==> src/rtl/serial_add_pkg.sv <==
// ---------------------------------------------------------------------------
// serial_add_pkg
// Shared definitions for the bit-serial adder controller:
//   - state_t      : controller state encoding (2 bits)
//   - DEFAULT_WIDTH: default operand width for serial_add_ctrl
// ---------------------------------------------------------------------------
package serial_add_pkg;

    localparam int DEFAULT_WIDTH = 8;

    typedef enum logic [1:0] {
        ST_IDLE  = 2'd0,
        ST_SHIFT = 2'd1,
        ST_DONE  = 2'd2
    } state_t;

endpackage : serial_add_pkg

==> src/rtl/fa_cell.sv <==
// ---------------------------------------------------------------------------
// fa_cell
// Single-bit full adder. Purely combinational.
// Ports:
//   x, y  : operand bits
//   ci    : carry in
//   z     : sum bit
//   co    : carry out (majority of x, y, ci)
// ---------------------------------------------------------------------------
module fa_cell (
    input  logic x,
    input  logic y,
    input  logic ci,
    output logic z,
    output logic co
);

    assign z  = x ^ y ^ ci;
    assign co = (x & y) | (x & ci) | (y & ci);

endmodule : fa_cell

==> src/rtl/serial_add_ctrl.sv <==
// ---------------------------------------------------------------------------
// serial_add_ctrl
// Bit-serial adder: one shared fa_cell processes a WIDTH-bit addition one
// bit per clock, LSB first. Operands are accepted on start while idle; busy
// is high while bits are shifted; done pulses for one cycle when sum/cout
// hold the final result. sum/cout keep their value until the next accepted
// start.
//
// Optional build macro: SERIAL_ADD_SUB_EN
//   When defined, adds input 'sub' (subtract a - b, sampled with start) and
//   output 'ovf' (signed overflow of the last operation).
//
// Ports:
//   clk    : clock, rising edge
//   rst_n  : asynchronous active-low reset
//   start  : operation request, honoured only in IDLE
//   a, b   : WIDTH-bit operands, sampled on accepted start
//   cin    : carry in, sampled on accepted start
//   sub    : (SERIAL_ADD_SUB_EN) subtract select
//   ovf    : (SERIAL_ADD_SUB_EN) carry-into-MSB xor carry-out-of-MSB
//   busy   : high while bits are being processed
//   done   : one-cycle pulse, result valid
//   sum    : result register (intermediate bits visible while busy)
//   cout   : final carry out
// ---------------------------------------------------------------------------
module serial_add_ctrl
    import serial_add_pkg::*;
#(
    parameter int WIDTH = DEFAULT_WIDTH
) (
    input  logic             clk,
    input  logic             rst_n,
    input  logic             start,
    input  logic [WIDTH-1:0] a,
    input  logic [WIDTH-1:0] b,
    input  logic             cin,
`ifdef SERIAL_ADD_SUB_EN
    input  logic             sub,
    output logic             ovf,
`endif
    output logic             busy,
    output logic             done,
    output logic [WIDTH-1:0] sum,
    output logic             cout
);

    localparam int CNT_W = $clog2(WIDTH) + 1;
    localparam logic [CNT_W-1:0] LAST_BIT = CNT_W'(WIDTH - 1);

    state_t           state;
    logic [WIDTH-1:0] a_sh;
    logic [WIDTH-1:0] b_sh;
    logic             carry;
    logic [CNT_W-1:0] cnt;

    logic             cell_s;
    logic             cell_co;

    // Values loaded into the B shift register and carry flop on start.
    // Subtraction is a + ~b + 1, so the carry flop takes the "+1".
    logic [WIDTH-1:0] b_load;
    logic             c_load;

`ifdef SERIAL_ADD_SUB_EN
    assign b_load = sub ? ~b : b;
    assign c_load = sub ? 1'b1 : cin;
`else
    assign b_load = b;
    assign c_load = cin;
`endif

    fa_cell u_fa_cell (
        .x  (a_sh[0]),
        .y  (b_sh[0]),
        .ci (carry),
        .z  (cell_s),
        .co (cell_co)
    );

    always_ff @(posedge clk or negedge rst_n) begin
        if (!rst_n) begin
            state <= ST_IDLE;
            a_sh  <= '0;
            b_sh  <= '0;
            carry <= 1'b0;
            cnt   <= '0;
            sum   <= '0;
            cout  <= 1'b0;
            busy  <= 1'b0;
            done  <= 1'b0;
`ifdef SERIAL_ADD_SUB_EN
            ovf   <= 1'b0;
`endif
        end else begin
            case (state)
                ST_IDLE: begin
                    done <= 1'b0;
                    if (start) begin
                        a_sh  <= a;
                        b_sh  <= b_load;
                        carry <= c_load;
                        cnt   <= '0;
                        busy  <= 1'b1;
                        state <= ST_SHIFT;
                    end
                end
                ST_SHIFT: begin
                    a_sh  <= a_sh >> 1;
                    b_sh  <= b_sh >> 1;
                    // New sum bit enters at the MSB so that after WIDTH
                    // shifts bit 0 of the result lands in sum[0].
                    sum   <= {cell_s, sum[WIDTH-1:1]};
                    carry <= cell_co;
                    cnt   <= cnt + CNT_W'(1);
                    if (cnt == LAST_BIT) begin
                        cout  <= cell_co;
`ifdef SERIAL_ADD_SUB_EN
                        // carry still holds the carry into the MSB here.
                        ovf   <= carry ^ cell_co;
`endif
                        busy  <= 1'b0;
                        done  <= 1'b1;
                        state <= ST_DONE;
                    end
                end
                ST_DONE: begin
                    done  <= 1'b0;
                    state <= ST_IDLE;
                end
                default: begin
                    busy  <= 1'b0;
                    done  <= 1'b0;
                    state <= ST_IDLE;
                end
            endcase
        end
    end

endmodule : serial_add_ctrl
==> config.mk <==
export PLATFORM = asap7
export DESIGN_NAME = serial_add_ctrl
export DESIGN_NICKNAME = d
export VERILOG_FILES = /design/src/rtl/serial_add_pkg.sv /design/src/rtl/fa_cell.sv /design/src/rtl/serial_add_ctrl.sv
export SDC_FILE = /design/constraint.sdc
export NUM_CORES = 1
export LEC_CHECK = 0
export BUFFER_PORTS_ARGS = -buffer_cell BUFx2_ASAP7_75t_R
export CAP_MARGIN = 20
export CORE_MARGIN = 0.5
export CORE_UTILIZATION = 50
export CORNER = BC
export CTS_CLUSTER_SIZE = 20
export DETAILED_ROUTE_END_ITERATION = 6
export GPL_ROUTABILITY_DRIVEN = 0
export PLACE_DENSITY = 0.73
export RECOVER_POWER = 100
export REMOVE_ABC_BUFFERS = 1
export SYNTH_ARGS = -nofsm -noshare
export SYNTH_HDL_FRONTEND = slang
export SYNTH_SLANG_ARGS = --single-unit
==> constraint.sdc <==
# times in ps, capacitances in fF
create_clock -name clk -period 203 [get_ports clk]
set_clock_uncertainty 15 [all_clocks]
set_input_delay 40.6 -clock clk [delete_from_list [all_inputs] [get_ports clk]]
set_output_delay 40.6 -clock clk [all_outputs]
set_load 5 [all_outputs]
* Word-level counts from Yosys, hierarchy flattened
Cells that the tools add are included.
** Storage, ports and cells
- Register bits :: 34
- Input port bits :: 20
- Logic and storage cells :: 45
** Cells by class
- Add/subtract/negate cells :: 1
- Equality and inequality tests :: 5
- Multiplexer cells :: 16
- Bitwise gates (word level) :: 8
- Reduce and logical (&&, ||, !) cells :: 6
** Operators with widths (count)
- one-hot mux 8 bit (2 select lines) :: 2
- 2-to-1 mux 8 bit :: 2
- one-hot mux 4 bit (2 select lines) :: 1
- AND reduction 2 bit :: 3
- 2-to-1 mux 1 bit :: 5
- adder 4 x 1 -> 4 bit (second input constant) :: 1
- equality test 4 x 3 -> 1 bit (second input constant) :: 1
- 2-to-1 mux 2 bit :: 2
- 2-to-1 mux 4 bit :: 1
- != test 2 bit (second input constant) :: 2
- one-hot mux 2 bit (2 select lines) :: 1
- bitwise AND 1 bit :: 3
- one-hot mux 1 bit (3 select lines) :: 1
- AND reduction 3 bit :: 1
- equality test 2 x 1 -> 1 bit (second input constant) :: 1
- equality test 2 bit (second input constant) :: 1
- zero test 2 bit :: 1
- OR 1 bit :: 2
- one-hot mux 1 bit (2 select lines) :: 1
- nonzero test 2 bit :: 1
- bitwise XOR 1 bit :: 2
- NOT 1 bit :: 1

* Longest topological paths before layout
Gate-level depths: netlist (run 1).
- Word-level depth :: 4
- Mapped depth :: 6
- Gate-level depth less buffers :: 5

* Hierarchy
A second synthesis (run 1) with hierarchy kept.
** Unflattened totals
- Cells, all modules :: 174
- Area total of the unflattened synthesis :: 25.253 µm²
** Modules (own cells, without submodules)
- serial_add_ctrl :: times used 1, cells each 171, area each 24.903 µm²
- fa_cell :: times used 1, cells each 3, area each 0.350 µm²

* Worst setup path before layout (run 1)
No wires, ideal clock.
- Kind :: register -> register
- Start :: reg state[0]
- End :: reg a_sh[0]
- Setup time :: 15.0 ps
- Arrival time :: 135.7 ps
- Data required time :: 173.0 ps
- Path slack :: 37.3 ps
- Stages on the path, launching flop included :: 6
- Path buffers :: 2
- Clock period less this slack :: 165.7 ps
- Path through :: DFFASRHQNx1 -> BUFx6f -> BUFx4f -> OR3x1 -> OA211x2 -> AOI21x1
** On the way
- Cells in the longest elaborated chain, start to end :: 3
** RTL lines
- start, declared :: RTL line serial_add_ctrl.sv:50 : state_t state;
- start signal, assigned :: RTL line serial_add_ctrl.sv:82 : state <= ST_IDLE;
- start signal, assigned :: RTL line serial_add_ctrl.sv:104 : state <= ST_SHIFT;
- start signal, assigned :: RTL line serial_add_ctrl.sv:123 : state <= ST_DONE;
- equality test 2 x 1 -> 1 bit or zero test 2 bit (tied branches) :: RTL line serial_add_ctrl.sv:95 : case (state)
- nonzero test 2 bit (no line) or != test 2 bit (tied branches)
- AND reduction 2 bit (no line)
- end signal, assigned :: RTL line serial_add_ctrl.sv:108 : a_sh <= a_sh >> 1;
- end, declared :: RTL line serial_add_ctrl.sv:51 : logic [WIDTH-1:0] a_sh;
Several ways; a longest one is shown, not always the timed one.
A chain may end at the register's enable or synchronous reset.

* Worst setup path after layout (run 1)
- Start :: reg state[1]
- End :: reg b_sh[5]
** On the way
- Cells in the longest elaborated chain, start to end :: 3
** RTL lines
- equality test 2 x 1 -> 1 bit or zero test 2 bit (tied branches) :: RTL line serial_add_ctrl.sv:95
- nonzero test 2 bit (no line) or != test 2 bit (tied branches)
- AND reduction 2 bit (no line)
- end signal, assigned :: RTL line serial_add_ctrl.sv:100 : b_sh <= b_load;
- end signal, assigned :: RTL line serial_add_ctrl.sv:109 : b_sh <= b_sh >> 1;
- end, declared :: RTL line serial_add_ctrl.sv:52 : logic [WIDTH-1:0] b_sh;
Several ways; a longest one is shown, not always the timed one.

==> flow_metrics.env, run 1 <==
export IMPL_worst_setup_path_end_kind="register"
export IMPL_critPathMaxFanout=23
export IMPL_crit_type="register to register"
export IMPL_cts_resized=0
export IMPL_ant_nets=0
export IMPL_dp_hpwl_um=299.4
export IMPL_wire_per_inst_um=1.471
export IMPL_grt_pass1_vias=1703
export IMPL_yosys_area_top_type_share=0.5023
export IMPL_cts_tree="built"
export IMPL_finalCritPeriodShare=0.9693
export IMPL_syn_area_sq_um=25.66
export IMPL_mostFrequentLayoutCells="BUFx2, INVx1, DFFASRHQNx1, TIEHIx1, OR3x1"
export IMPL_wl_m4_um=37
export IMPL_tightest_slew_ps=112.8
export IMPL_core_sq_um=49.66
export IMPL_synthDistinctLibCells=27
export IMPL_die_area_sq_um=66.63
export IMPL_multiInputGateArea_sq_um=9.667
export IMPL_clk_latency_ps=37
export IMPL_grt_usage=0.08585
export IMPL_max_vdd_ir_drop_uv=9079
export IMPL_synth_seq_area_share=0.5023
export IMPL_nFillCells=297
export IMPL_clockBufferDepth=2
export IMPL_grt_pass1_wl_um=723
export IMPL_area_growth_syn_to_layout_pct=20.06
export IMPL_final_common_cell="BUFx2"
export IMPL_ios=31
export IMPL_worstPathRequired_ps=212
export IMPL_rsz0062_at_grt="false"
export IMPL_die_y_um=8.163
export IMPL_numCtsBuffers=5
export IMPL_synthArstFlopShare=1.000
export IMPL_place_inst=283
export IMPL_cts_sinks=34
export IMPL_fp_dieW_um=8.163
export IMPL_fin_crit_ps=196.8
export IMPL_tns_ps=0
export IMPL_hold_class="input pin to async pin"
export IMPL_row_count=26
export IMPL_initial_core_util=0.5167
export IMPL_vias_per_cell=6.103
export IMPL_syn_inst=174
export IMPL_drive_above_1_share=0.3222
export IMPL_grt_start_max_net_pins=35
export IMPL_portBuffers=30
export IMPL_ff_latch_area_sq_um=12.89
export IMPL_setup_viol=0
export IMPL_drv_slew=0
export IMPL_crit_arrival_ps=206
export IMPL_overflow=0
export IMPL_fmax_ghz=5.082
export IMPL_layout_nets=259
export IMPL_syn_avg_cell_area_sq_um=0.1475
export IMPL_ys_flop_type="DFFASRHQNx1"
export IMPL_status="finished clean"
export IMPL_synth_seq_cells=34
export IMPL_cts_clk_slew_worst_paths_ps=23
export IMPL_synth_area_leader_cell="DFFASRHQNx1"
export IMPL_slew_headroom=0.6476
export IMPL_power_density_nw_per_um2=50390
export IMPL_crit_path_start_kind="register"
export IMPL_leakagePower_nw=13.47
export IMPL_cts_hold_buf=0
export IMPL_wirelength_um=428
export IMPL_maxCapViolCount=0
export IMPL_dr_pass1_iters=3
export IMPL_diodes=0
export IMPL_pre_cts_ws_ps=12.77
export IMPL_cts_max_level=2
export IMPL_wl_m3_um=221
export IMPL_wl_m2_um=157
export IMPL_cts_root_buf="BUFx2"
export IMPL_num_vias=1776
export IMPL_drt_iter0_drc=48
export IMPL_cts_setup_buffers=0
export IMPL_fin_ws_ps=6.234
export IMPL_ys_warn_count=1
export IMPL_synth_area_leaders="DFFASRHQNx1, AOI21x1, OR3x1"
export IMPL_route_detailed_drc=0
export IMPL_hold_viol=0
export IMPL_instances_no_fill=291
==> layout make-up <==
class,instances,area share
clock buffer,8,0.02745
sequential,34,0.4184
multi-input combinational,91,0.3138
tap,52,0.04922
tie,34,0.04827
timing repair buffer,35,0.08661
inverter,37,0.05632
==> sequential cells by signal, summed over array words and instances, names as in the netlist <==
register and cells:
state 2, busy 1, b_sh 8, done 1, carry 1, cout 1
sum 8, a_sh 8, cnt 4
==> cells in the mapped netlist (all sizes together), types with 4 or more instances <==
cell type,number
AO21,4
OR3,21
DFFASRHQN,34
INV,37
AOI21,17
OA211,15
AO22,6
BUF,11
OA21,12
==> logic make-up after synthesis <==
group | synth area share
AO/OA/AOI/OAI | 0.2585
buffers and inverters | 0.1193
flip-flops | 0.5023
AND/OR/NAND/NOR | 0.1102
adder cells (fa/ha/maj) | 0.007955
other | 0.001705
==> worst max-delay path, cell delays in order (launching register included) <==
cell and delay (ps):
DFFASRHQNx1 70, AND2x2 45, OA211x2 36, AOI21x1 10
==> metal layers <==
| layer | part of all wire | track usage | vias to the layer above |
|---|---|---|---|
| M3 | 0.52 | 0.1767 | 97 |
| M1 | - | - | 672 |
| M7 | 0 | 0 | - |
| M6 | 0 | 0 | 0 |
| M2 | 0.37 | 0.1884 | 987 |
| M4 | 0.086 | 0.03294 | 20 |
| M5 | 0.028 | 0.02212 | 0 |
==> path summary, 6_finish.rpt <==
kind | from | endpoint | slack, ps | cells after the start
min | rst_n | sum[6]$_DFFE_PN0P_ | 2 | 1
max | state[1]$_DFFE_PN0P_ | b_sh[5]$_DFFE_PN0P_ | 6 | 3
min reg2reg | a_sh[6]$_DFFE_PN0P_ | a_sh[6]$_DFFE_PN0P_ | 24 | 1
max in group asynchronous | rst_n | busy$_DFFE_PN0P_ | 145 | 1
max reg2reg | state[1]$_DFFE_PN0P_ | b_sh[5]$_DFFE_PN0P_ | 6 | 3
min in group clk | a[7] | a_sh[7]$_DFFE_PN0P_ | 11 | 3
==> metrics by stage <==
| stage | util | hold WS (ps) | power [mW] | instance area (sq um) |
|---|---|---|---|---|
| finish | 0.6204 | 2.225 | 1.552 | 30.81 |
| global placement | 0.6036 | 23.43 | 1.377 | 29.98 |
| CTS | 0.6207 | 4.614 | 1.559 | 30.82 |
| floorplan | - | 8.697 | 1.244 | 25.78 |
| global route | 0.6204 | 3.123 | 1.608 | 30.81 |
| detailed placement | 0.6036 | 23.80 | 1.388 | 29.98 |
==> report_power, final <==
part           switching [mW]  internal [mW]  total, mW
combinational           0.431          0.423      0.855
sequential             0.0901          0.431      0.521
clock                  0.0826         0.0945      0.177
Note: power is estimated with default switching activity, not from simulation.
==> run 2, diff against run 1 <==
--- a/config.mk
+++ b/config.mk
@@ -8,12 +8,11 @@
 export BUFFER_PORTS_ARGS = -buffer_cell BUFx2_ASAP7_75t_R
 export CAP_MARGIN = 20
 export CORE_MARGIN = 0.5
-export CORE_UTILIZATION = 50
+export CORE_UTILIZATION = 27
 export CORNER = BC
 export CTS_CLUSTER_SIZE = 20
 export DETAILED_ROUTE_END_ITERATION = 6
 export GPL_ROUTABILITY_DRIVEN = 0
-export PLACE_DENSITY = 0.73
 export RECOVER_POWER = 100
 export REMOVE_ABC_BUFFERS = 1
 export SYNTH_ARGS = -nofsm -noshare
==> flow_metrics.env, run 2 (synthesis gave the netlist of run 1 again) <==
export IMPL_rsz0062_at_grt="false"
export IMPL_nFillCells=473
export IMPL_dr_pass1_iters=2
export IMPL_maxCapViolCount=0
export IMPL_leakagePower_nw=13.05
export IMPL_tightest_slew_ps=113.6
export IMPL_overflow=0
export IMPL_finish_instance_area_sq_um=30.92
export IMPL_wl_m3_um=212
export IMPL_grt_start_max_net_pins=35
export IMPL_place_area_sq_um=30.33
export IMPL_diodes=0
export IMPL_area_growth_syn_to_layout_pct=20.51
export IMPL_dp_hpwl_um=301.6
export IMPL_numCtsBuffers=5
export IMPL_portBuffers=30
export IMPL_final_common_cell="BUFx2"
export IMPL_max_vdd_ir_drop_uv=10260
export IMPL_cts_clk_slew_worst_paths_ps=25
export IMPL_p_total_mw=1.502
export IMPL_wl_m2_um=182
export IMPL_largest_registers="a_sh x8, b_sh x8, sum x8"
export IMPL_cp_slowest_stage_delay_ps=42
export IMPL_fin_crit_ps=186.1
export IMPL_ant_nets=0
export IMPL_drive_above_1_share=0.3165
export IMPL_grt_pass1_vias=1696
export IMPL_wire_per_inst_um=1.459
export IMPL_die_y_um=10.75
export IMPL_hold_class="input pin to async pin"
export IMPL_num_vias=1772
export IMPL_worst_setup_path_end_kind="register"
export IMPL_vias_per_cell=5.772
export IMPL_clockBufferDepth=2
export IMPL_whs_ps=3.136
export IMPL_core_sq_um=91.34
export IMPL_crit_path_start_kind="register"
export IMPL_grt_pass1_wl_um=741
export IMPL_setup_viol=0
export IMPL_slew_headroom=0.6450
export IMPL_cp_top_family="buffers and inverters"
export IMPL_cts_resized=0
export IMPL_mostFrequentLayoutCells="BUFx2, INVx1, DFFASRHQNx1, TIEHIx1, OR3x1"
export IMPL_cts_sinks=34
export IMPL_cts_root_buf="BUFx2"
export IMPL_multiInputGateArea_sq_um=9.667
export IMPL_route_detailed_drc=0
export IMPL_cts_tree="built"
export IMPL_fp_dieW_um=10.75
export IMPL_cts_setup_buffers=0
export IMPL_cts_max_level=2
export IMPL_crit_type="register to register"
export IMPL_cp_cell_sequence="BUFx2, INVx8, AO21x1, BUFx6f, AOI21x1"
export IMPL_fmax_ghz=5.374
export IMPL_critPathMaxFanout=26
export IMPL_cpMaxStageDelayCell="DFFASRHQNx1"
export IMPL_grt_usage=0.05113
export IMPL_drt_iter0_drc=44
export IMPL_ff_latch_area_sq_um=12.89
export IMPL_power_density_nw_per_um2=48580
export IMPL_wirelength_um=448
export IMPL_row_count=35
export IMPL_ios=31
export IMPL_initial_core_util=0.2809
export IMPL_crit_arrival_ps=197
export IMPL_hold_viol=0
export IMPL_die_area_sq_um=115.5
export IMPL_finalCritPeriodShare=0.9167
export IMPL_worstPathRequired_ps=214
export IMPL_clk_latency_ps=39
export IMPL_wl_m4_um=42
export IMPL_layout_nets=257
export IMPL_status="finished clean"
export IMPL_cts_hold_buf=0
export IMPL_crit_buf_inv=3
export IMPL_drv_slew=0
run 2: path summary, 6_finish.rpt:
check                                     startpoint                   to  slack (ps)  cells after the start
worst max-delay path            state[1]$_DFFE_PN0P_  b_sh[3]$_DFFE_PN0P_          17                      5
worst min-delay path                           rst_n   sum[6]$_DFFE_PN0P_           3                      1
worst max register to register  state[1]$_DFFE_PN0P_  b_sh[3]$_DFFE_PN0P_          17                      5
worst min register to register   a_sh[6]$_DFFE_PN0P_  a_sh[6]$_DFFE_PN0P_          25                      1
max in group asynchronous                      rst_n  a_sh[4]$_DFFE_PN0P_         145                      1
min in group clk                                a[5]  a_sh[5]$_DFFE_PN0P_           9                      4
run 2: worst register-to-register path: cells and delay by family, from the launching register on:
family	cells	stage delay, ps
buf+inv	3	68
compound gates	2	50
flops	1	42
run 2: cell type report:
| type | instances | area share |
|---|---|---|
| clock inverters | 3 | 0.008015 |
| flip-flops and latches | 34 | 0.4168 |
| repair buffers | 33 | 0.08062 |
| inverters | 37 | 0.05611 |
| clock buffers | 5 | 0.01179 |
| multi-input cells | 91 | 0.3126 |
| tie cells | 34 | 0.04809 |
| well taps | 70 | 0.06601 |
run 2: through the flow:
stage / worst slack [ps] / util / std cells / setup TNS [ps]
6_report: 16.92 / 0.3385 / 307 / 0
5_1_grt: 9.622 / 0.3385 / 307 / 0
4_1_cts: 20.43 / 0.3387 / 307 / 0
3_5_place_dp: 24.26 / 0.3320 / 299 / 0
3_3_place_gp: 26.76 / 0.3320 / 299 / 0
2_1_floorplan: -26.73 / - / 196 / -445.2
run 2: routing by layer:
layer,vias up,track usage,part of all wire
M7,-,0,0
M3,100,0.09448,0.47
M1,668,-,-
M6,0,0,0
M4,16,0.01868,0.094
M2,988,0.1245,0.41
M5,0,0.01413,0.025
run 2: power by group:
part           total [mW]  leakage (nW)  internal, mW  switching (mW)
registers           0.511          3.96         0.431          0.0807
clock network       0.140         0.397        0.0432          0.0966
logic               0.851          8.70         0.416           0.435
total                1.50          13.1         0.890           0.612
==> run 3, diff against run 2 <==
--- a/config.mk
+++ b/config.mk
@@ -15,6 +15,7 @@
 export GPL_ROUTABILITY_DRIVEN = 0
 export RECOVER_POWER = 100
 export REMOVE_ABC_BUFFERS = 1
+export SETUP_SLACK_MARGIN = 40.0
 export SYNTH_ARGS = -nofsm -noshare
 export SYNTH_HDL_FRONTEND = slang
 export SYNTH_SLANG_ARGS = --single-unit
==> flow_metrics.env, run 3 (synthesis gave the netlist of run 1 again) <==
export IMPL_cp_slowest_stage_delay_ps=42
export IMPL_dr_pass1_iters=2
export IMPL_worst_setup_path_end_kind="register"
export IMPL_power_density_nw_per_um2=49960
export IMPL_crit_arrival_ps=194
export IMPL_largest_registers="a_sh x8, b_sh x8, sum x8"
export IMPL_cts_sinks=34
export IMPL_dp_hpwl_um=301.6
export IMPL_drv_slew=0
export IMPL_cts_clk_slew_worst_paths_ps=26
export IMPL_ios=31
export IMPL_grt_start_max_net_pins=35
export IMPL_area_growth_syn_to_layout_pct=31.25
export IMPL_clk_latency_ps=39
export IMPL_numCtsBuffers=5
export IMPL_wirelength_um=516
export IMPL_cts_max_level=2
export IMPL_finalCritPeriodShare=0.9027
export IMPL_drive_above_1_share=0.3947
export IMPL_violations="negative hold slack"
export IMPL_mostFrequentLayoutCells="BUFx2, INVx1, DFFASRHQNx1, TIEHIx1, BUFx3"
export IMPL_rsz0062_at_grt="true"
export IMPL_slew_headroom=0.6127
export IMPL_grt_pass1_vias=1769
export IMPL_p_total_mw=1.683
export IMPL_die_y_um=10.75
export IMPL_wire_per_inst_um=1.536
export IMPL_critPathMaxFanout=13
export IMPL_die_area_sq_um=115.5
export IMPL_route_detailed_drc=0
export IMPL_clockBufferDepth=2
export IMPL_cts_root_buf="BUFx2"
export IMPL_crit_type="register to register"
export IMPL_crit_path_start_kind="register"
export IMPL_num_vias=1949
export IMPL_drt_iter0_drc=47
export IMPL_cp_cell_sequence="BUFx2, INVx8, AO21x1, BUFx2, AOI21x1"
export IMPL_grt_pass1_wl_um=782
export IMPL_cpMostUsedCell="BUFx2"
export IMPL_core_sq_um=91.34
export IMPL_fin_crit_ps=183.2
export IMPL_r2r_start="state[1]$_DFFE_PN0P_"
export IMPL_rrSetupSlack_ps=20
export IMPL_crit_buf_inv=3
export IMPL_reg2reg_to="b_sh[6]$_DFFE_PN0P_"
export IMPL_worstPathRequired_ps=214
export IMPL_maxCapViolCount=0
export IMPL_status="finished, violations left"
export IMPL_vias_per_cell=5.801
export IMPL_cp_top_family="buffers and inverters"
export IMPL_whs_ps=-2.027
export IMPL_portBuffers=30
export IMPL_diodes=0
export IMPL_tightest_slew_ps=124.0
export IMPL_hold_class="input pin to async pin"
export IMPL_cpMaxStageDelayCell="DFFASRHQNx1"
export IMPL_max_vdd_ir_drop_uv=11960
export IMPL_fmax_ghz=5.457
export IMPL_overflow=0
export IMPL_tns_ps=0
export IMPL_leakagePower_nw=15.77
export IMPL_initial_core_util=0.2809
export IMPL_setup_viol=0
export IMPL_final_common_cell="BUFx2"
export IMPL_grt_usage=0.05450
export IMPL_layout_nets=286
export IMPL_ant_nets=0
export IMPL_fp_dieW_um=10.75
export IMPL_hold_viol=6
export IMPL_r2r_cells=5
export IMPL_row_count=35
export IMPL_cts_tree="built"
## run 3: cell type report
class / instances / area [sq um]
fillers: 489 / 57.66
flip-flops and latches: 34 / 12.89
multi-input cells: 92 / 9.856
repair buffers: 60 / 4.943
well taps: 70 / 2.041
inverters: 37 / 1.750
tie cells: 34 / 1.487
clock buffers: 5 / 0.3645
clock inverters: 3 / 0.2479
repair inverters: 1 / 0.1021
## run 3: worst max-delay path by stage
stage	to	slack (ps)	cells after the start	from
3_3_place_gp	b_sh[1]$_DFFE_PN0P_	27	4	state[0]$_DFFE_PN0P_
6_report	b_sh[6]$_DFFE_PN0P_	20	5	state[1]$_DFFE_PN0P_
2_1_floorplan	cnt[3]$_DFFE_PN0P_	-27	3	state[0]$_DFFE_PN0P_
3_5_place_dp	b_sh[1]$_DFFE_PN0P_	24	4	state[0]$_DFFE_PN0P_
4_1_cts	cout	33	2	cout$_DFFE_PN0P_
5_1_grt	b_sh[6]$_DFFE_PN0P_	16	5	state[1]$_DFFE_PN0P_
## run 3: timing repair
| action | 4_1_cts | 5_1_grt |
|---|---|---|
| setup buffers | 17 | 8 |
| pin swaps | 2 | 9 |
| setup endpoints to repair | 33 | 28 |
| gates resized for setup | 27 | 3 |
| gates cloned | 2 | 2 |
| hold buffers | 0 | 0 |
## run 3: where the power goes
group / total [mW] / internal, mW / switching (mW)
sequential: 0.504 / 0.431 / 0.0730
clock: 0.141 / 0.0432 / 0.0982
combinational: 1.04 / 0.548 / 0.490
total: 1.68 / 1.02 / 0.661
## run 3: worst register-to-register path, stage delays in order (launching register included)
cell and delay [ps]:
DFFASRHQNx1 42, BUFx2 31, INVx8 13, AO21x1 29, BUFx2 29, AOI21x1 12
## run 3: metrics by stage
| stage | setup WS [ps] | hold WS, ps | cell area (sq um) | util | std cells |
|---|---|---|---|---|---|
| after floorplan | -26.73 | 8.697 | 25.78 | - | 196 |
| after global placement | 26.76 | 24.08 | 30.33 | 0.3320 | 299 |
| after detailed placement | 24.26 | 24.36 | 30.33 | 0.3320 | 299 |
| after CTS | 33.27 | 4.275 | 33.15 | 0.3630 | 326 |
| after global routing | 15.61 | -0.008792 | 33.68 | 0.3687 | 336 |
| final | 19.75 | -2.027 | 33.68 | 0.3687 | 336 |
## run 3: routing by layer
layer / vias to the layer above / global-route usage / wire, um
M6: 0 / 0 / 0
M1: 728 / - / -
M5: 0 / 0.01413 / 11
M4: 17 / 0.01832 / 43
M7: - / 0 / 0
M2: 1095 / 0.1319 / 203
M3: 109 / 0.1033 / 257
